Note: the PDK is modified. The flow below ran on IHP SG13G2 with a modified .lib file, in which the cells' delays, pin capacitances and power were randomly rescaled. The results are therefore not those of the original IHP SG13G2. The other PDK files (.lef, .gds, wire RC) are unchanged.

[src/rtl/picomips_pkg.sv]
// Shared picomips front-end constants.
package picomips_pkg;

  localparam int unsigned SW_WIDTH            = 8;
  localparam int unsigned DEFAULT_DEBOUNCE    = 16;
  localparam int unsigned DEFAULT_SYNC_STAGES = 2;

endpackage : picomips_pkg

[src/rtl/sync_debounce.sv]
// Single-bit synchroniser followed by a debounce counter.
// Emits the debounced level and a combinational pulse on the edge where the level rises.
module sync_debounce
  import picomips_pkg::*;
#(
  parameter int unsigned SYNC_STAGES     = DEFAULT_SYNC_STAGES,
  parameter int unsigned DEBOUNCE_CYCLES = DEFAULT_DEBOUNCE
) (
  input  logic clk,
  input  logic reset,
  input  logic din,
  output logic level,
  output logic rise_c
);

  localparam int unsigned CNT_W = $clog2(DEBOUNCE_CYCLES);
  localparam logic [CNT_W-1:0] CNT_MAX = CNT_W'(DEBOUNCE_CYCLES - 1);

  logic [SYNC_STAGES-1:0] sync_q;
  logic [CNT_W-1:0]       cnt_q;
  logic                   din_s;
  logic                   flip;

  assign din_s  = sync_q[SYNC_STAGES-1];
  // Input has disagreed with the level for DEBOUNCE_CYCLES consecutive edges.
  assign flip   = (din_s != level) && (cnt_q == CNT_MAX);
  assign rise_c = flip && din_s;

  always_ff @(posedge clk or negedge reset) begin
    if (!reset) begin
      sync_q <= '0;
      cnt_q  <= '0;
      level  <= 1'b0;
    end else begin
      sync_q <= {sync_q[SYNC_STAGES-2:0], din};
      if (din_s == level) begin
        cnt_q <= '0;
      end else if (flip) begin
        level <= din_s;
        cnt_q <= '0;
      end else begin
        cnt_q <= cnt_q + CNT_W'(1);
      end
    end
  end

endmodule : sync_debounce

[src/rtl/input_conditioner.sv]
// Conditions the raw ready button and switches for picomips: synchronise, debounce ready,
// capture the switch word on each debounced ready press and hold it under a valid/ack handshake.
module input_conditioner
  import picomips_pkg::*;
#(
  parameter int unsigned WIDTH           = SW_WIDTH,
  parameter int unsigned SYNC_STAGES     = DEFAULT_SYNC_STAGES,
  parameter int unsigned DEBOUNCE_CYCLES = DEFAULT_DEBOUNCE
) (
  input  logic             clk,
  input  logic             reset,
  input  logic             ready_raw,
  input  logic [WIDTH-1:0] sw_raw,
  output logic             ready_db,
  output logic [WIDTH-1:0] sw_hold,
  output logic             sample_valid,
  input  logic             sample_ack,
  output logic             overrun
);

  logic [WIDTH-1:0] sw_sync_q [SYNC_STAGES];
  logic [WIDTH-1:0] sw_s;
  logic             rise;

  sync_debounce #(
    .SYNC_STAGES    (SYNC_STAGES),
    .DEBOUNCE_CYCLES(DEBOUNCE_CYCLES)
  ) u_ready (
    .clk   (clk),
    .reset (reset),
    .din   (ready_raw),
    .level (ready_db),
    .rise_c(rise)
  );

  assign sw_s = sw_sync_q[SYNC_STAGES-1];

  // Switch bus synchroniser; switches are assumed settled before ready is pressed.
  always_ff @(posedge clk or negedge reset) begin
    if (!reset) begin
      for (int i = 0; i < int'(SYNC_STAGES); i++) sw_sync_q[i] <= '0;
    end else begin
      sw_sync_q[0] <= sw_raw;
      for (int i = 1; i < int'(SYNC_STAGES); i++) sw_sync_q[i] <= sw_sync_q[i-1];
    end
  end

  // Capture on press; a new press beats a same-edge ack, and an unacked overwrite is sticky.
  always_ff @(posedge clk or negedge reset) begin
    if (!reset) begin
      sw_hold      <= '0;
      sample_valid <= 1'b0;
      overrun      <= 1'b0;
    end else if (rise) begin
      sw_hold      <= sw_s;
      sample_valid <= 1'b1;
      if (sample_valid && !sample_ack) overrun <= 1'b1;
    end else if (sample_valid && sample_ack) begin
      sample_valid <= 1'b0;
    end
  end

endmodule : input_conditioner

[config.mk]
export PLATFORM = ihp-sg13g2
export DESIGN_NAME = input_conditioner
export DESIGN_NICKNAME = d
export VERILOG_FILES = /design/src/rtl/picomips_pkg.sv /design/src/rtl/sync_debounce.sv /design/src/rtl/input_conditioner.sv
export SDC_FILE = /design/constraint.sdc
export NUM_CORES = 1
export LEC_CHECK = 0
export BUFFER_PORTS_ARGS = -buffer_cell sg13g2_buf_2
export CORE_ASPECT_RATIO = 1.4
export CORE_UTILIZATION = 28
export DETAILED_ROUTE_END_ITERATION = 6
export LIB_FILES = /design/modified/sg13g2_stdcell_typ_1p20V_25C.lib
export PLACE_DENSITY = 0.55
export SLEW_MARGIN = 25
export SYNTH_ARGS = -nofsm -noshare
export SYNTH_HDL_FRONTEND = slang
export SYNTH_HIERARCHICAL = 1
export SYNTH_SLANG_ARGS = --single-unit
[constraint.sdc]
create_clock -name clk -period 2.05 [get_ports clk]
set_input_delay 0.41 -clock clk [delete_from_list [all_inputs] [get_ports clk]]
set_output_delay 0.41 -clock clk [all_outputs]
set_load 0.02 [all_outputs]
[ihp-sg13g2_excerpts/config.mk]
# Some lines of ihp-sg13g2/config.mk
# The design's config.mk overrides what is set with ?=.
export DONT_USE_CELLS += \
sg13g2_lgcp_1 \
sg13g2_sighold \
sg13g2_slgcp_1 \
sg13g2_dfrbp_2
export IO_PLACER_V ?= Metal2
export IO_PLACER_H ?= Metal3
export CORE_MARGIN ?= 17.5
export PLACE_DENSITY ?= 0.65
export MIN_ROUTING_LAYER    ?= Metal2
export MAX_ROUTING_LAYER    ?= Metal5
[ihp-sg13g2_excerpts/tech.lef]
# Some lines of ihp-sg13g2/lef/sg13g2_tech.lef
LAYER Metal1
  TYPE ROUTING ;
  DIRECTION HORIZONTAL ;
  PITCH 0.42 ;
  WIDTH 0.16 ;
END Metal1
LAYER Metal2
  TYPE ROUTING ;
  DIRECTION VERTICAL ;
  PITCH 0.48 ;
  WIDTH 0.20 ;
END Metal2
LAYER Metal3
  TYPE ROUTING ;
  DIRECTION HORIZONTAL ;
  PITCH 0.42 ;
  WIDTH 0.20 ;
END Metal3
LAYER Metal4
  TYPE ROUTING ;
  DIRECTION VERTICAL ;
  PITCH 0.48 ;
  WIDTH 0.20 ;
END Metal4
LAYER Metal5
  TYPE ROUTING ;
  DIRECTION HORIZONTAL ;
  PITCH 0.42 ;
  WIDTH 0.20 ;
END Metal5
# Some lines of ihp-sg13g2/lef/sg13g2_stdcell.lef
SITE CoreSite
  CLASS CORE ;
  SIZE 0.48 BY 3.78 ;
END CoreSite
[ihp-sg13g2_excerpts/setRC.tcl]
# Some lines of ihp-sg13g2/setRC.tcl
# kohm/um and pF/um, for estimates until the routed wires are extracted.
set_layer_rc -layer Metal2 -resistance 2.53519E-03 -capacitance 1.69121E-04
set_layer_rc -layer Metal3 -resistance 1.54329E-03 -capacitance 1.82832E-04
set_layer_rc -layer Metal4 -resistance 6.31424E-04 -capacitance 1.66454E-04
set_layer_rc -layer Metal5 -resistance 6.84051E-04 -capacitance 8.57431E-05
set_wire_rc -signal -resistance 2.07259E-03 -capacitance 1.73072E-04
set_wire_rc -clock -resistance 2.48603E-03 -capacitance 1.44812E-04
[ihp-sg13g2_excerpts/modified/cells.lib]
/* modified .lib (not the original values) */
/* An excerpt, not the whole library; the values are the modified ones that the flow read. It holds,
   for a selection of cell families, the type with the most total area after synthesis of run 1. It
   also covers part of the worst setup path after layout of run 1. Delay tables are given for some
   arcs of that path, cut to the rows and columns near its slews and loads. Of an arc's conditions,
   only those that set its delay on the path are kept. The other tables are samples, cut to their
   first index points. Other cells, attributes and tables are omitted. */
/* /design/modified/sg13g2_stdcell_typ_1p20V_25C.lib (modified) */
library (sg13g2_stdcell_typ_1p20V_25C) {
  delay_model : table_lookup;
  capacitive_load_unit (1,pf);
  leakage_power_unit : "1pW";
  time_unit : "1ns";
  voltage_unit : "1V";
  nom_voltage : 1.2;
  power_lut_template (POWER_7x7ds1) {
    variable_1 : input_transition_time;
    variable_2 : total_output_net_capacitance;
  }
  lu_table_template (TIMING_DELAY_7x7ds1) {
    variable_1 : input_net_transition;
    variable_2 : total_output_net_capacitance;
  }
  power_lut_template (passive_POWER_7x1ds1) {
    variable_1 : input_transition_time;
  }
  cell (sg13g2_buf_1) {
    area : 7.2576;
    pin (X) {
      direction : "output";
      function : "A";
      timing () {
        related_pin : "A";
        timing_sense : positive_unate;
        timing_type : combinational;
        cell_rise (TIMING_DELAY_7x7ds1) {
          index_1 ("0.0966, 0.174");
          index_2 ("0.039, 0.0648, 0.108, 0.18");
          values ( \
            "0.129226, 0.177342, 0.257966, 0.392068", \
            "0.14361, 0.191807, 0.272323, 0.406628" \
          );
        }
      }
    }
    pin (A) {
      direction : "input";
      capacitance : 0.00341772;
      rise_capacitance : 0.00346202;
      fall_capacitance : 0.00337342;
    }
  }
  cell (sg13g2_buf_16) {
    area : 45.36;
    cell_leakage_power : 1731.74;
    pin (X) {
      direction : "output";
      function : "A";
      internal_power () {
        related_pin : "A";
        rise_power (POWER_7x7ds1) {
          index_1 ("0.0186, 0.0966, 0.174");
          index_2 ("0.001, 0.3744, 0.624");
          values ( \
            "0.0600629, 0.0668401, 0.0672918", \
            "0.0591185, 0.0638224, 0.0653835", \
            "0.0600806, 0.0627915, 0.0632588" \
          );
        }
      }
    }
    pin (A) {
      direction : "input";
      capacitance : 0.0257453;
      rise_capacitance : 0.0261771;
      fall_capacitance : 0.0253136;
    }
  }
  cell (sg13g2_dfrbpq_1) {
    area : 48.9888;
    cell_leakage_power : 1015.93;
    pin (Q) {
      direction : "output";
      function : "IQ";
      timing () {
        related_pin : "CLK";
        timing_sense : non_unate;
        timing_type : rising_edge;
        cell_rise (TIMING_DELAY_7x7ds1) {
          index_1 ("0.0186, 0.0966, 0.174");
          index_2 ("0.0234, 0.039, 0.0648");
          values ( \
            "0.144011, 0.172167, 0.218882", \
            "0.168806, 0.197037, 0.24352", \
            "0.185413, 0.213636, 0.260112" \
          );
        }
      }
    }
    pin (CLK) {
      direction : "input";
      capacitance : 0.00398834;
      rise_capacitance : 0.00427586;
      fall_capacitance : 0.00365289;
      internal_power () {
        rise_power (passive_POWER_7x1ds1) {
          index_1 ("0.0186, 0.0966");
          values ( \
            "0.0142504, 0.013752" \
          );
        }
      }
    }
    pin (D) {
      direction : "input";
      capacitance : 0.00204425;
      rise_capacitance : 0.00202972;
      fall_capacitance : 0.0020588;
    }
    pin (RESET_B) {
      direction : "input";
      capacitance : 0.00732479;
      rise_capacitance : 0.00733909;
      fall_capacitance : 0.00731287;
    }
    ff (IQ,IQN) {
      clear : "RESET_B'";
      clocked_on : "CLK";
      next_state : "D";
    }
  }
  cell (sg13g2_inv_1) {
    area : 5.4432;
    cell_leakage_power : 119.706;
    pin (Y) {
      direction : "output";
      function : "!(A)";
      timing () {
        related_pin : "A";
        timing_sense : negative_unate;
        timing_type : combinational;
        cell_rise (TIMING_DELAY_7x7ds1) {
          index_1 ("0.0186, 0.0966, 0.174");
          index_2 ("0.001, 0.0234, 0.039");
          values ( \
            "0.0111049, 0.0458443, 0.069194", \
            "0.02151, 0.0687847, 0.0930647", \
            "0.026708, 0.0869562, 0.114068" \
          );
        }
      }
    }
    pin (A) {
      direction : "input";
      capacitance : 0.00435852;
      rise_capacitance : 0.00443718;
      fall_capacitance : 0.00427988;
    }
  }
  cell (sg13g2_mux2_1) {
    area : 18.144;
    cell_leakage_power : 362.118;
    pin (X) {
      direction : "output";
      function : "(!S*A0)+(S*A1)";
      timing () {
        related_pin : "S";
        timing_sense : negative_unate;
        timing_type : combinational;
        when : "(A0 * !A1)";
        cell_fall (TIMING_DELAY_7x7ds1) {
          index_1 ("0.0966, 0.174, 0.3294, 0.6408");
          index_2 ("0.001, 0.0234");
          values ( \
            "0.0997554, 0.138038", \
            "0.112094, 0.150309", \
            "0.129794, 0.168063", \
            "0.155682, 0.193965" \
          );
        }
      }
      internal_power () {
        related_pin : "S";
        rise_power (POWER_7x7ds1) {
          index_1 ("0.0186, 0.0966");
          index_2 ("0.001, 0.0234, 0.039");
          values ( \
            "0.00925831, 0.00964652, 0.00967457", \
            "0.00916514, 0.00953366, 0.00959323" \
          );
        }
      }
    }
    pin (A0) {
      direction : "input";
      capacitance : 0.00417083;
      rise_capacitance : 0.00423451;
      fall_capacitance : 0.00410712;
    }
    pin (A1) {
      direction : "input";
      capacitance : 0.00432692;
      rise_capacitance : 0.00439035;
      fall_capacitance : 0.00426348;
    }
    pin (S) {
      direction : "input";
      capacitance : 0.00757546;
      rise_capacitance : 0.00764488;
      fall_capacitance : 0.00750604;
    }
  }
  cell (sg13g2_nand2_1) {
    area : 7.2576;
    cell_leakage_power : 114.556;
    pin (Y) {
      direction : "output";
      function : "!(A*B)";
    }
    pin (A) {
      direction : "input";
      capacitance : 0.00288593;
      rise_capacitance : 0.00292764;
      fall_capacitance : 0.00284422;
    }
    pin (B) {
      direction : "input";
      capacitance : 0.00297812;
      rise_capacitance : 0.00309603;
      fall_capacitance : 0.0028602;
    }
  }
  cell (sg13g2_nand4_1) {
    area : 10.8864;
    pin (Y) {
      direction : "output";
      function : "!(A*B*C*D)";
      timing () {
        related_pin : "A";
        timing_sense : negative_unate;
        timing_type : combinational;
        cell_fall (TIMING_DELAY_7x7ds1) {
          index_1 ("0.0186, 0.0966, 0.174");
          index_2 ("0.001, 0.0234");
          values ( \
            "0.0462852, 0.19133", \
            "0.0674599, 0.218296", \
            "0.0823794, 0.245223" \
          );
        }
      }
    }
    pin (A) {
      direction : "input";
      capacitance : 0.00287103;
      rise_capacitance : 0.00290247;
      fall_capacitance : 0.00283958;
    }
    pin (B) {
      direction : "input";
      capacitance : 0.00301034;
      rise_capacitance : 0.00310698;
      fall_capacitance : 0.00291369;
    }
    pin (C) {
      direction : "input";
      capacitance : 0.00302907;
      rise_capacitance : 0.00313842;
      fall_capacitance : 0.00291972;
    }
    pin (D) {
      direction : "input";
      capacitance : 0.00299934;
      rise_capacitance : 0.00312127;
      fall_capacitance : 0.00287742;
    }
  }
  cell (sg13g2_nor2_1) {
    area : 7.2576;
    cell_leakage_power : 198.187;
    pin (Y) {
      direction : "output";
      function : "!(A+B)";
    }
    pin (A) {
      direction : "input";
      capacitance : 0.00361841;
      rise_capacitance : 0.00358449;
      fall_capacitance : 0.00365232;
    }
    pin (B) {
      direction : "input";
      capacitance : 0.00347368;
      rise_capacitance : 0.0035614;
      fall_capacitance : 0.00338595;
    }
  }
  cell (sg13g2_nor3_1) {
    area : 9.072;
    pin (Y) {
      direction : "output";
      function : "!(A+B+C)";
      timing () {
        related_pin : "C";
        timing_sense : negative_unate;
        timing_type : combinational;
        cell_rise (TIMING_DELAY_7x7ds1) {
          index_1 ("0.0966, 0.174");
          index_2 ("0.001, 0.0234, 0.039");
          values ( \
            "0.0559496, 0.199724, 0.295729", \
            "0.0674784, 0.220953, 0.316739" \
          );
        }
      }
    }
    pin (A) {
      direction : "input";
      capacitance : 0.00358307;
      rise_capacitance : 0.00353445;
      fall_capacitance : 0.00363167;
    }
    pin (B) {
      direction : "input";
      capacitance : 0.00359649;
      rise_capacitance : 0.00358505;
      fall_capacitance : 0.00360794;
    }
    pin (C) {
      direction : "input";
      capacitance : 0.00344952;
      rise_capacitance : 0.00354165;
      fall_capacitance : 0.00335739;
    }
  }
  cell (sg13g2_o21ai_1) {
    area : 9.072;
    cell_leakage_power : 192.493;
    pin (Y) {
      direction : "output";
      function : "!((A1+A2)*B1)";
      timing () {
        related_pin : "A1";
        timing_sense : negative_unate;
        timing_type : combinational;
        cell_rise (TIMING_DELAY_7x7ds1) {
          index_1 ("0.0186, 0.0966, 0.174");
          index_2 ("0.001, 0.0234");
          values ( \
            "0.0614942, 0.205737", \
            "0.0877204, 0.235549", \
            "0.104773, 0.261064" \
          );
        }
      }
    }
    pin (A1) {
      direction : "input";
      capacitance : 0.00354013;
      rise_capacitance : 0.00363739;
      fall_capacitance : 0.00344287;
    }
    pin (A2) {
      direction : "input";
      capacitance : 0.00350763;
      rise_capacitance : 0.00370392;
      fall_capacitance : 0.00331134;
    }
    pin (B1) {
      direction : "input";
      capacitance : 0.00337011;
      rise_capacitance : 0.0034646;
      fall_capacitance : 0.00327562;
    }
  }
  cell (sg13g2_xnor2_1) {
    area : 14.5152;
    cell_leakage_power : 243.459;
    pin (Y) {
      direction : "output";
      function : "!(A^B)";
      timing () {
        related_pin : "A";
        timing_sense : non_unate;
        timing_type : combinational;
        cell_rise (TIMING_DELAY_7x7ds1) {
          index_1 ("0.0186, 0.0966");
          index_2 ("0.001, 0.0234, 0.039");
          values ( \
            "0.0533082, 0.182687, 0.27082", \
            "0.080299, 0.214211, 0.302701" \
          );
        }
      }
    }
    pin (A) {
      direction : "input";
      capacitance : 0.00708346;
      rise_capacitance : 0.00712527;
      fall_capacitance : 0.00704164;
    }
    pin (B) {
      direction : "input";
      capacitance : 0.00641127;
      rise_capacitance : 0.00643811;
      fall_capacitance : 0.00638443;
    }
  }
}
Results with the modified .lib:
# Word level (Yosys, flattened, before mapping)
# Index checks and enable logic that the tools add are counted.
# totals
ff_bits,33
latch_bits,0
ram_bits,0
romBits,0
inputBits,12
out_inout_bits,11
wordCells,25
memories,0
# op_classes
addsub,1
mul,0
div,0
n_lt_le_gt_ge,0
eq_ne,3
shifts,0
n_mux,4
bitwise,1
reduce_logical,8
# ops
cell,n
$mux 4,2
$add 4x1->4 const B,1
$eq 4x4->1 const B,1
$logic_and 1x1->1,4
$reduce_and 2->1,2
$mux 1,2
$reduce_bool 2->1,1
$eq 1x1->1,1
$logic_not 1->1,1
$ne 1x1->1,1
$not 1->1,1

# Logic depth before layout (Yosys ltp)
# Gate-level depths: netlist of run 1.
# depth
depth_word,4
depth_mapped,5
mapped_depth_nobuf,4

# Cells and area by module
# Netlist of run 1, hierarchy kept.
# by_module_without_submodules
module,instances,cells_per_inst,area_each_um2,seq_area_each_um2
input_conditioner,1,40,1506.0,1273.7
sync_debounce,1,22,488.1,342.9

# Worst setup path before layout of run 1
# Ideal clock, no wire load.
# synth_timing
path_type,register to register
from,register u_ready.cnt_q[1]
to,register sw_hold[0]
setup_time_ns,0.076
arrival_time_ns,0.660
required_ns,1.974
path_slack_ns,1.314
stages_incl_launch_ff,5
n_path_buf,1
synth_period_minus_slack_ns,0.736
cell_sequence,dfrbpq_1 nand4_1 nor3_1 buf_16 mux2_1
# synth_via
elab_chain_cells,3
# synth_lines
element,line_no,rtl
"start, declared",sync_debounce.sv:20,logic [CNT_W-1:0] cnt_q;
"start signal, assigned",sync_debounce.sv:42,cnt_q <= cnt_q + CNT_W'(1);
$eq 4x4->1,sync_debounce.sv:26,assign flip = (din_s != level) && (cnt_q == CNT_MAX);
$logic_and 1x1->1,sync_debounce.sv:26,
$logic_and 1x1->1,sync_debounce.sv:27,assign rise_c = flip && din_s;
net rise,input_conditioner.sv:23,logic rise;
"end signal, assigned",input_conditioner.sv:55,sw_hold <= sw_s;
"end, declared",input_conditioner.sv:15,"output logic [WIDTH-1:0] sw_hold,"
# The timed path passes the listed nets, and every way through them passes these cells.
# A chain may end at the register's enable or synchronous reset.

# Worst setup path after layout of run 1
# layout_timing
from,register u_ready.cnt_q[0]
to,register sw_hold[3]
# Same word-level chain as after synthesis.

# Use of the excerpt's cells after synthesis of run 1
# synth_cells_by_type
cell,n,total_area_um2
dfrbpq_1,33,1616.6
mux2_1,8,145.2
buf_16,1,45.4
nor2_1,4,29.0
xnor2_1,2,29.0
nand2_1,3,21.8
o21ai_1,2,18.1
inv_1,2,10.9
nand4_1,1,10.9
nor3_1,1,9.1
other types (4),5,58.1
total,62,1994.0

# Cell delays on the worst setup path of the routed design of run 1
# With extracted wires. A load is pins plus wire; the timer also models wire resistance, so a delay can differ from the table's value at that load.
# layout_launch
path_type,register to register
launch_clk_at_ns,0.1526
# layout_arcs
cell,arc,edges,wire_delay_in_ns,input_transition_ns,load_cap_pF,cell_delay_ns,t_out_ns
dfrbpq_1,CLK to Q,rise to rise,0.0000,0.0314,0.0270,0.1543,0.3069
nand4_1,A to Y,rise to fall,0.0005,0.0751,0.0128,0.1403,0.4477
nor3_1,C to Y,fall to rise,0.0001,0.1401,0.0138,0.1480,0.5958
buf_1,A to X,rise to rise,0.0001,0.1491,0.0835,0.2213,0.8171
mux2_1,S to X,rise to fall,0.0015,0.2298,0.0056,0.1264,0.9450
# layout_capture
arrival_time_ns,0.9451
required_ns,2.1268
path_slack_ns,1.1817

Results with the modified .lib:
==> reports/results.ini, run 1 <==
[routing]
drt_wl_total_um=2550
wire_per_inst_um=24.5
viasPerCell=5.28
top_layer_used=Metal4
ant_nets=0
drtIter0Drc=20
wl_metal4_um=5
dr_total_vias=549
drc_errors=0
first_pass_iters=3
metal2_length_um=1530
wl_metal3_um=1010

[worst_setup_path]
arrival_ns=0.95
timing.rr.start=u_ready/cnt_q[0]$_DFF_PN0_
required_ns=2.13
path_max_fanout=8
setup.worst_path.start_class=flip-flop
crit_start=u_ready/cnt_q[0]$_DFF_PN0_
critical_path_class=reg -> reg
endpoint_kind=flip-flop

[global_routing]
grt_start_max_net_pins=9
grt_pass1_vias=631
grt_remaining_overflow=0
antenna_found_initial=0
grt_pass1_wl_um=4130
grtUsageTotal_pct=2.94

[cells_and_area]
final_nets=111
final_common_cell=dfrbpq_1
drive_above_1_share_pct=30.8
insertedDiodeCount=0
final_cell_mix=dfrbpq_1 (33), buf_2 (22), inv_1 (9), buf_4 (9), mux2_1 (8)
synthToLayoutAreaGrowth_pct=18.0

[sta]
setup_viol=0
worst_pin_slew_ns=0.230
finClkSkew_ns=0.00328
fmax_mhz=1150
final.period_utilization_pct=42.4
fanout_violations=0
tns_ns=0
relSlewSlack_pct=90.8
fin_crit_ns=0.868
drv_slew=0
rsz0062_at_grt=no
finalHoldViolations=0

[floorplan]
initial_utilization_pct=28.6
dieArea_um2=14300
core_area_um2=6980
std_cell_rows=26
ios=23
n_tap_cell=0
die-width_um=106
die_y_um=135

[placement]
io_buffer_count=22
place_congestion=0.469
dpl.hpwl_um=1910

[clocking]
cts_tree=built
cts_buffers=9
cts_sinks=33
clock_latency_ns=0.15
clockBufferDepth=2
cts_setup_buffers=0
post_cts_resized=0
root_buffer=buf_4
clk_pin_slew_worst_paths_ns=0.03
hold_buffers=0
h-tree-depth=3

[logic_synthesis]
synth-seq-cells=33
ys_types=14
synth_cells=62
synth_warnings=4
syn_area_per_cell_um2=32.2
yosysSeqAreaShare_pct=81.1
syn-num-nets=74
syn-cell-area_um2=1990

[worst_hold_path]
hold_path_startpoint=sw_sync_q[8]$_DFF_PN0_
min_path_type=reg -> reg

[power_and_ir_drop]
p_leak_nw=764
vdd_drop_max_uv=3190
power_mw=1.51
cellPowerDensity_nw_per_um2=642

[run_status]
outcome=finished clean

[flow_run]
maxCapViolCount=0

metrics by stage:
stage	worst slack [ns]	util, %	hold slack [ns]	instance area (µm²)	cells
final	1.18	33.7	0.125	2350	104
after global routing	1.11	33.7	0.128	2350	104
after CTS	1.17	33.7	0.125	2350	104
after detailed placement	1.09	31.3	0.120	2180	88
after global placement	1.11	31.3	0.120	2180	88
after floorplan	1.31	-	0.119	1990	62
area by class of cell:
class                      count  area [µm²]
clock buffer                   9         131
clock inverter                 7        38.1
fill                         448        4630
inverter                       3        21.8
multi-input combinational     25         310
sequential                    33        1620
timing repair buffer          27         236
critical path, stage by stage (launching register included):
cell	delay, ns
dfrbpq_1	0.15
nand4_1	0.14
nor3_1	0.15
buf_1	0.22
mux2_1	0.13
logic make-up (layout without fill, tap and decap cells):
| logic type | after synthesis | after routing | synth area share, % |
|---|---|---|---|
| AOI/OAI and AO/OA | 2 | 2 | 0.910 |
| and+or+nand+nor | 11 | 11 | 4.46 |
| xor gates and xnor gates | 4 | 4 | 2.91 |
| buffers and inverters | 4 | 46 | 3.37 |
| DFF | 33 | 33 | 81.1 |
| muxes | 8 | 8 | 7.28 |
worst paths after layout:
path                                               end  slack, ns  cells after the start
worst max register to register  sw_hold[3]$_DFFE_PN0P_       1.18                      4
worst min register to register       sw_s[0]$_DFF_PN0_       0.12                      0
worst max-delay path            sw_hold[3]$_DFFE_PN0P_       1.18                      4
max in group asynchronous       sw_sync_q[8]$_DFF_PN0_       1.25                      3
min in group asynchronous       sw_hold[2]$_DFFE_PN0P_       0.40                      1
worst min-delay path                 sw_s[0]$_DFF_PN0_       0.12                      0
Yosys cell counts, drive strengths merged:
master	n	area (µm²)
dfrbpq	33	1620
mux2	8	145
nor2	4	29.0
inv	3	21.8
nand2	3	21.8
o21ai	2	18.1
xnor2	2	29.0
xor2	2	29.0
buf	1	45.4
nand2b	1	9.07
nand3	1	9.07
nand4	1	10.9
nor3	1	9.07
where the power goes:
part | switching [mW] | total [mW] | internal [mW]
Combinational | 0.0150 | 0.0240 | 0.00904
Sequential | 0.00671 | 1.14 | 1.13
Clock | 0.196 | 0.345 | 0.148
Total | 0.218 | 1.51 | 1.29
registers in the layout, summed over array words and instances (netlist names):
signal,flops
sw_hold,8
sw_s,8
sw_sync_q,8
u_ready/cnt_q,4
u_ready/sync_q,2
overrun,1
sample_valid,1
u_ready/level,1
per-layer routing:
| metal | up-vias | global-route usage, % |
|---|---|---|
| Metal5 | - | 0 |
| Metal4 | 0 | 0 |
| Metal3 | 2 | 4.24 |
| Metal2 | 235 | 7.94 |
| Metal1 | 312 | - |
No activity file was read; power rests on OpenSTA's default activity.
==> run 2, diff against run 1 <==
==> constraint.sdc (replaced) <==
create_clock -name clk -period 0.9 [get_ports clk]
set_input_delay 0.18 -clock clk [delete_from_list [all_inputs] [get_ports clk]]
set_output_delay 0.18 -clock clk [all_outputs]
set_load 0.02 [all_outputs]
Results with the modified .lib:
==> run 2 against run 1 <==
Total power rose by 130%. Cell area up 1.2%. Routed wire length decreased by 9.6%. Utilization is 0.42 points higher. Non-clock buffer count increased by 1. Critical path depth rose by 1. Clock power rose by 130%. Critical endpoint is now overrun$_DFFE_PN0P_. Sequential share of layout area decreased by 0.84 points. Die area did not move. Clock-buffer cell count unchanged.
==> reports/results.ini, run 2 (same netlist as run 1, synthesis figures left out) <==
[run_status]
outcome=finished clean

[sta]
finalHoldViolations=0  ; unchanged
whs_ns=0.0849  ; -0.0401 ns
fanout_violations=0  ; unchanged
fin_crit_ns=0.765  ; -0.104 ns
final.period_utilization_pct=85.0  ; +43 points
layout_setup_ws_ns=0.135  ; -1.05 ns
tns_ns=0  ; unchanged
setup_viol=0  ; unchanged
relSlewSlack_pct=91.4  ; +0.52 points
finClkSkew_ns=0.00281  ; -0.000477 ns
fmax_mhz=1310  ; +14%
worst_pin_slew_ns=0.217  ; -0.0131 ns
drv_slew=0  ; unchanged
rsz0062_at_grt=no

[clocking]
hold_buffers=0  ; unchanged
clock_latency_ns=0.15  ; about the same
cts_setup_buffers=0  ; unchanged
cts_sinks=33  ; unchanged
h-tree-depth=3  ; unchanged
root_buffer=buf_4
cts_buffers=9  ; unchanged
post_cts_resized=0  ; unchanged
cts_tree=built
clockBufferDepth=2  ; unchanged
clk_pin_slew_worst_paths_ns=0.03  ; about the same

[placement]
place_area_um2=2210  ; +1.3%
dpl.hpwl_um=1730  ; -9.7%
io_buffer_count=22  ; unchanged
post-place-cells=89  ; +1.1%
dp_slack_ns=0.135  ; -0.951 ns
place_congestion=0.459  ; -2.1%

[worst_setup_path]
critical_path_class=reg -> reg
crit_cells=5  ; +1
cp_cell_sequence=nand4_1 > nor3_1 > buf_8 > inv_4 > o21ai_1
rr_worst_depth=5  ; +1
required_ns=0.97  ; -1.16 ns
timing.rr.end=overrun$_DFFE_PN0P_
endpoint_kind=flip-flop
path_buf_inv=2  ; +1
r2r_slack_ns=0.14  ; -1.05 ns
crit_start=u_ready/cnt_q[1]$_DFF_PN0_
path_max_fanout=8  ; unchanged
endpoint=overrun$_DFFE_PN0P_
cpPeakStageDelay_ns=0.20  ; -0.02 ns
crit_family=simple AND/OR/NAND/NOR gates
timing.rr.start=u_ready/cnt_q[1]$_DFF_PN0_
setup.worst_path.start_class=flip-flop
arrival_ns=0.83  ; -0.12 ns
slowest_stage=nor3_1

[power_and_ir_drop]
pwr-share-clk_pct=22.6  ; -0.2 points
vdd_drop_max_uv=6640  ; +110%
cellPowerDensity_nw_per_um2=1440  ; +120%
seqPwrFrac_pct=75.7  ; about the same
swShare_pct=14.2  ; -0.22 points
switching_power_mw=0.487  ; +120%
power_mw=3.43  ; +130%
p_int_mw=2.94  ; +130%
comb_power_share_pct=1.6  ; about the same
p_leak_nw=752  ; -1.6%

[routing]
dr_total_vias=538  ; -2.0%
drc_errors=0  ; unchanged
drtIter0Drc=18  ; -10%
first_pass_iters=4  ; +1
drt_wl_total_um=2300  ; -9.6%
ant_nets=0  ; unchanged
wire_per_inst_um=21.9  ; -10%
viasPerCell=5.12  ; -2.9%

[floorplan]
n_tap_cell=0  ; unchanged
ios=23  ; unchanged
std_cell_rows=26  ; unchanged
die_y_um=135  ; unchanged
initial_utilization_pct=28.6  ; unchanged
core_area_um2=6980  ; unchanged
dieArea_um2=14300  ; unchanged
die-width_um=106  ; unchanged

[cells_and_area]
utilization_pct=34.1  ; +0.42 points
final_nets=112  ; +0.90%
fillers=464  ; +3.6%
final_cells=105  ; +0.96%
drive_above_1_share_pct=34.3  ; +3.5 points
synthToLayoutAreaGrowth_pct=19.5
stdcell_area_um2=2380  ; +1.2%
final_cell_mix=dfrbpq_1 (33), buf_2 (25), inv_1 (9), buf_4 (9), mux2_1 (8)
final_common_cell=dfrbpq_1
insertedDiodeCount=0  ; unchanged

[flow_run]
maxCapViolCount=0  ; unchanged

[global_routing]
grt_remaining_overflow=0  ; unchanged
grt_start_max_net_pins=9  ; unchanged
grtUsageTotal_pct=2.90  ; -0.044 points
grt_pass1_wl_um=3980  ; -3.7%
antenna_found_initial=0  ; unchanged
grt_pass1_vias=624  ; -1.1%

[worst_hold_path]
min_path_type=in -> reg

==> run 2: cell count changes in the layout (fill, tap and decap cells not counted), sizes merged <==
cell / previous run / this run
buf: 36 / 37
==> run 2: cell type report <==
class / count / area (µm²) / share of cell area (%)
clock inverters: 7 / 38.1 / 1.60
clock buffers: 9 / 131 / 5.48
flip-flops and latches: 33 / 1620 / 67.9
repair buffers: 28 / 265 / 11.1
multi-input cells: 25 / 310 / 13.0
inverters: 3 / 21.8 / 0.914
==> run 2: worst reg2reg max path, stage by stage, from the launching register on <==
cell	delay (ns)
dfrbpq_1	0.14
nand4_1	0.14
nor3_1	0.20
buf_8	0.11
inv_4	0.01
o21ai_1	0.08
==> run 2: how the worst min path moves through the flow <==
stage                                            from  cells past startpoint  slack, ns                          end
after global routing                        ready_raw                      1       0.06  u_ready/sync_q[0]$_DFF_PN0_
final                                       sw_raw[5]                      1       0.08      sw_sync_q[13]$_DFF_PN0_
after detailed placement  u_ready/sync_q[0]$_DFF_PN0_                      0       0.12  u_ready/sync_q[1]$_DFF_PN0_
after CTS                                   sw_raw[5]                      1       0.08      sw_sync_q[13]$_DFF_PN0_
after global placement    u_ready/sync_q[0]$_DFF_PN0_                      0       0.12  u_ready/sync_q[1]$_DFF_PN0_
after floorplan                sw_sync_q[8]$_DFF_PN0_                      0       0.12            sw_s[0]$_DFF_PN0_
==> run 2: power groups by stage <==
stage	clock (mW)	combinational, mW	sequential [mW]
2_1_floorplan	0	0.0134	2.62
3_3_place_gp	0	0.0559	2.62
3_5_place_dp	0	0.0571	2.62
4_1_cts	0.800	0.0577	2.60
5_1_grt	0.890	0.0633	2.60
6_report	0.777	0.0561	2.60
==> run 2: per-layer routing <==
metal / routed length, µm / GRT usage [%]
Metal3: 955 / 4.50
Metal4: 1 / 0
Metal5: 0 / 0
Metal2: 1350 / 7.40
==> run 3, diff against run 2 <==
==> constraint.sdc (replaced) <==
create_clock -name clk -period 0.8 [get_ports clk]
set_input_delay 0.16 -clock clk [delete_from_list [all_inputs] [get_ports clk]]
set_output_delay 0.16 -clock clk [all_outputs]
set_load 0.02 [all_outputs]
Results with the modified .lib:
==> run 3 against run 2 <==
Non-clock buffer count is 2 higher. Worst hold slack worse by 0.018 ns. Clock skew is 0.00083 ns higher. Utilization is 0.13 points higher. Combinational power is 8.9% higher. Sequential share of layout area is 0.26 points lower. Critical endpoint unchanged. Highest routed layer is now Metal3.
==> reports/results.ini, run 3 (same netlist as run 1, synthesis figures left out) <==
[cells_and_area]
insertedDiodeCount=0  ; unchanged
stdcell_area_um2=2390  ; +0.38%
synthToLayoutAreaGrowth_pct=19.9
final_common_cell=dfrbpq_1
multi_input_area_um2=310  ; unchanged
drive_above_1_share_pct=30.8  ; -3.4 points
final-seq-area_um2=1620  ; unchanged
final_nets=114  ; +1.8%
final_cells=107  ; +1.9%
final_cell_mix=dfrbpq_1 (33), buf_2 (22), inv_1 (9), buf_4 (9), mux2_1 (8)
fillers=439  ; -5.4%

[power_and_ir_drop]
switching_power_mw=0.560  ; +15%
p_leak_nw=761  ; +1.2%
p_int_mw=3.31  ; +12%
power_mw=3.87  ; +13%
vdd_drop_max_uv=13800  ; +110%
swShare_pct=14.5  ; +0.26 points
cellPowerDensity_nw_per_um2=1620  ; +12%
seqPwrFrac_pct=75.5  ; -0.2 points
comb_power_share_pct=1.6  ; about the same
pwr-share-clk_pct=22.9  ; +0.3 points

[clocking]
clk_pin_slew_worst_paths_ns=0.03  ; about the same
clock_latency_ns=0.15  ; about the same
hold_buffers=0  ; unchanged
h-tree-depth=3  ; unchanged
cts_tree=built
root_buffer=buf_4
cts_sinks=33  ; unchanged
cts_buffers=9  ; unchanged
clockBufferDepth=2  ; unchanged

[placement]
place_congestion=0.466  ; +1.5%
place_area_um2=2220  ; about the same
dp_slack_ns=0.0903  ; -0.0446 ns
dpl.hpwl_um=1760  ; +2.0%
io_buffer_count=22  ; unchanged
post-place-cells=90  ; +1.1%

[floorplan]
core_area_um2=6980  ; unchanged
ios=23  ; unchanged
n_tap_cell=0  ; unchanged
die_y_um=135  ; unchanged
initial_utilization_pct=28.6  ; unchanged
std_cell_rows=26  ; unchanged
dieArea_um2=14300  ; unchanged
die-width_um=106  ; unchanged

[sta]
finClkSkew_ns=0.00364  ; +0.000830 ns
finalHoldViolations=0  ; unchanged
final.period_utilization_pct=89.4  ; +4.5 points
layout_setup_ws_ns=0.0846  ; -0.0507 ns
drv_slew=0  ; unchanged
worst_pin_slew_ns=0.199  ; -0.0175 ns
rsz0062_at_grt=no
tns_ns=0  ; unchanged
relSlewSlack_pct=92.1  ; +0.70 points
setup_viol=0  ; unchanged
fanout_violations=0  ; unchanged
fmax_mhz=1400  ; +6.9%
fin_crit_ns=0.715  ; -0.0493 ns

[global_routing]
grt_pass1_wl_um=3870  ; -2.7%
grt_start_max_net_pins=9  ; unchanged
grt_pass1_vias=594  ; -4.8%
antenna_found_initial=0  ; unchanged
grtUsageTotal_pct=2.76  ; -0.14 points
grt_remaining_overflow=0  ; unchanged

[worst_hold_path]
min_path_type=in -> reg

[worst_setup_path]
endpoint_kind=flip-flop
path_max_fanout=8  ; unchanged
path_buf_inv=3  ; +1
cpPeakStageDelay_ns=0.14  ; -0.06 ns
crit_family=simple AND/OR/NAND/NOR gates
critical_path_class=reg -> reg
setup.worst_path.start_class=flip-flop
cp_cell_sequence=nand4_1 > nor3_1 > buf_1 > buf_8 > inv_4 > o21ai_1
slowest_stage=dfrbpq_1
arrival_ns=0.78  ; -0.05 ns
required_ns=0.87  ; -0.10 ns

[routing]
drt_wl_total_um=2420  ; +5.2%
drc_errors=0  ; unchanged
dr_total_vias=510  ; -5.2%
viasPerCell=4.77  ; -7.0%
ant_nets=0  ; unchanged
first_pass_iters=2  ; -2
wire_per_inst_um=22.6  ; +3.2%
drtIter0Drc=25  ; +7

[flow_run]
maxCapViolCount=0  ; unchanged

[run_status]
outcome=finished clean

-- run 3: final timing paths --
check,startpoint,to,slack (ns),cells past startpoint
setup / recovery,u_ready/cnt_q[1]$_DFF_PN0_,overrun$_DFFE_PN0P_,0.08,6
hold / removal,ready_raw,u_ready/sync_q[0]$_DFF_PN0_,0.07,1
setup reg to reg,u_ready/cnt_q[1]$_DFF_PN0_,overrun$_DFFE_PN0P_,0.08,6
hold reg to reg,u_ready/sync_q[0]$_DFF_PN0_,u_ready/sync_q[1]$_DFF_PN0_,0.12,0
max in group asynchronous,reset,u_ready/cnt_q[3]$_DFF_PN0_,0.41,2
min in group asynchronous,reset,sw_hold[1]$_DFFE_PN0P_,0.17,1
-- run 3: metal layers --
layer / vias to the layer above / GRT usage [%] / wire [µm] / part of all wire (%)
Metal1: 314 / - / - / -
Metal2: 196 / 7.74 / 1490 / 62
Metal3: 0 / 3.75 / 928 / 38
Metal4: 0 / 0 / 0 / 0
Metal5: - / 0 / 0 / 0
-- run 3: metrics by stage --
stage,utilization (%),hold slack [ns]
after global placement,31.7,0.120
after detailed placement,31.7,0.120
after floorplan,-,0.119
after global routing,34.3,0.0510
final,34.3,0.0666
after CTS,34.1,0.0608
-- run 3: timing repair --
| item | 4_1_cts | 5_1_grt |
|---|---|---|
| resized for setup | 0 | 0 |
| setup endpoints to repair | 0 | 4 |
| setup buffers | 0 | 1 |
-- run 3: layout make-up --
cell class / instances / share of cell area, %
clock inverters: 7 / 1.59
repair buffers: 30 / 11.5
multi-input cells: 25 / 13.0
inverters: 3 / 0.910
clock buffers: 9 / 5.46
flip-flops and latches: 33 / 67.6
-- run 3: power groups by stage --
stage | Clock [mW] | Combinational [mW] | Sequential, mW
after floorplan | 0 | 0.0151 | 2.94
after global placement | 0 | 0.0610 | 2.94
after detailed placement | 0 | 0.0627 | 2.95
after CTS | 0.916 | 0.0633 | 2.92
after global routing | 0.989 | 0.0682 | 2.93
final | 0.887 | 0.0611 | 2.92
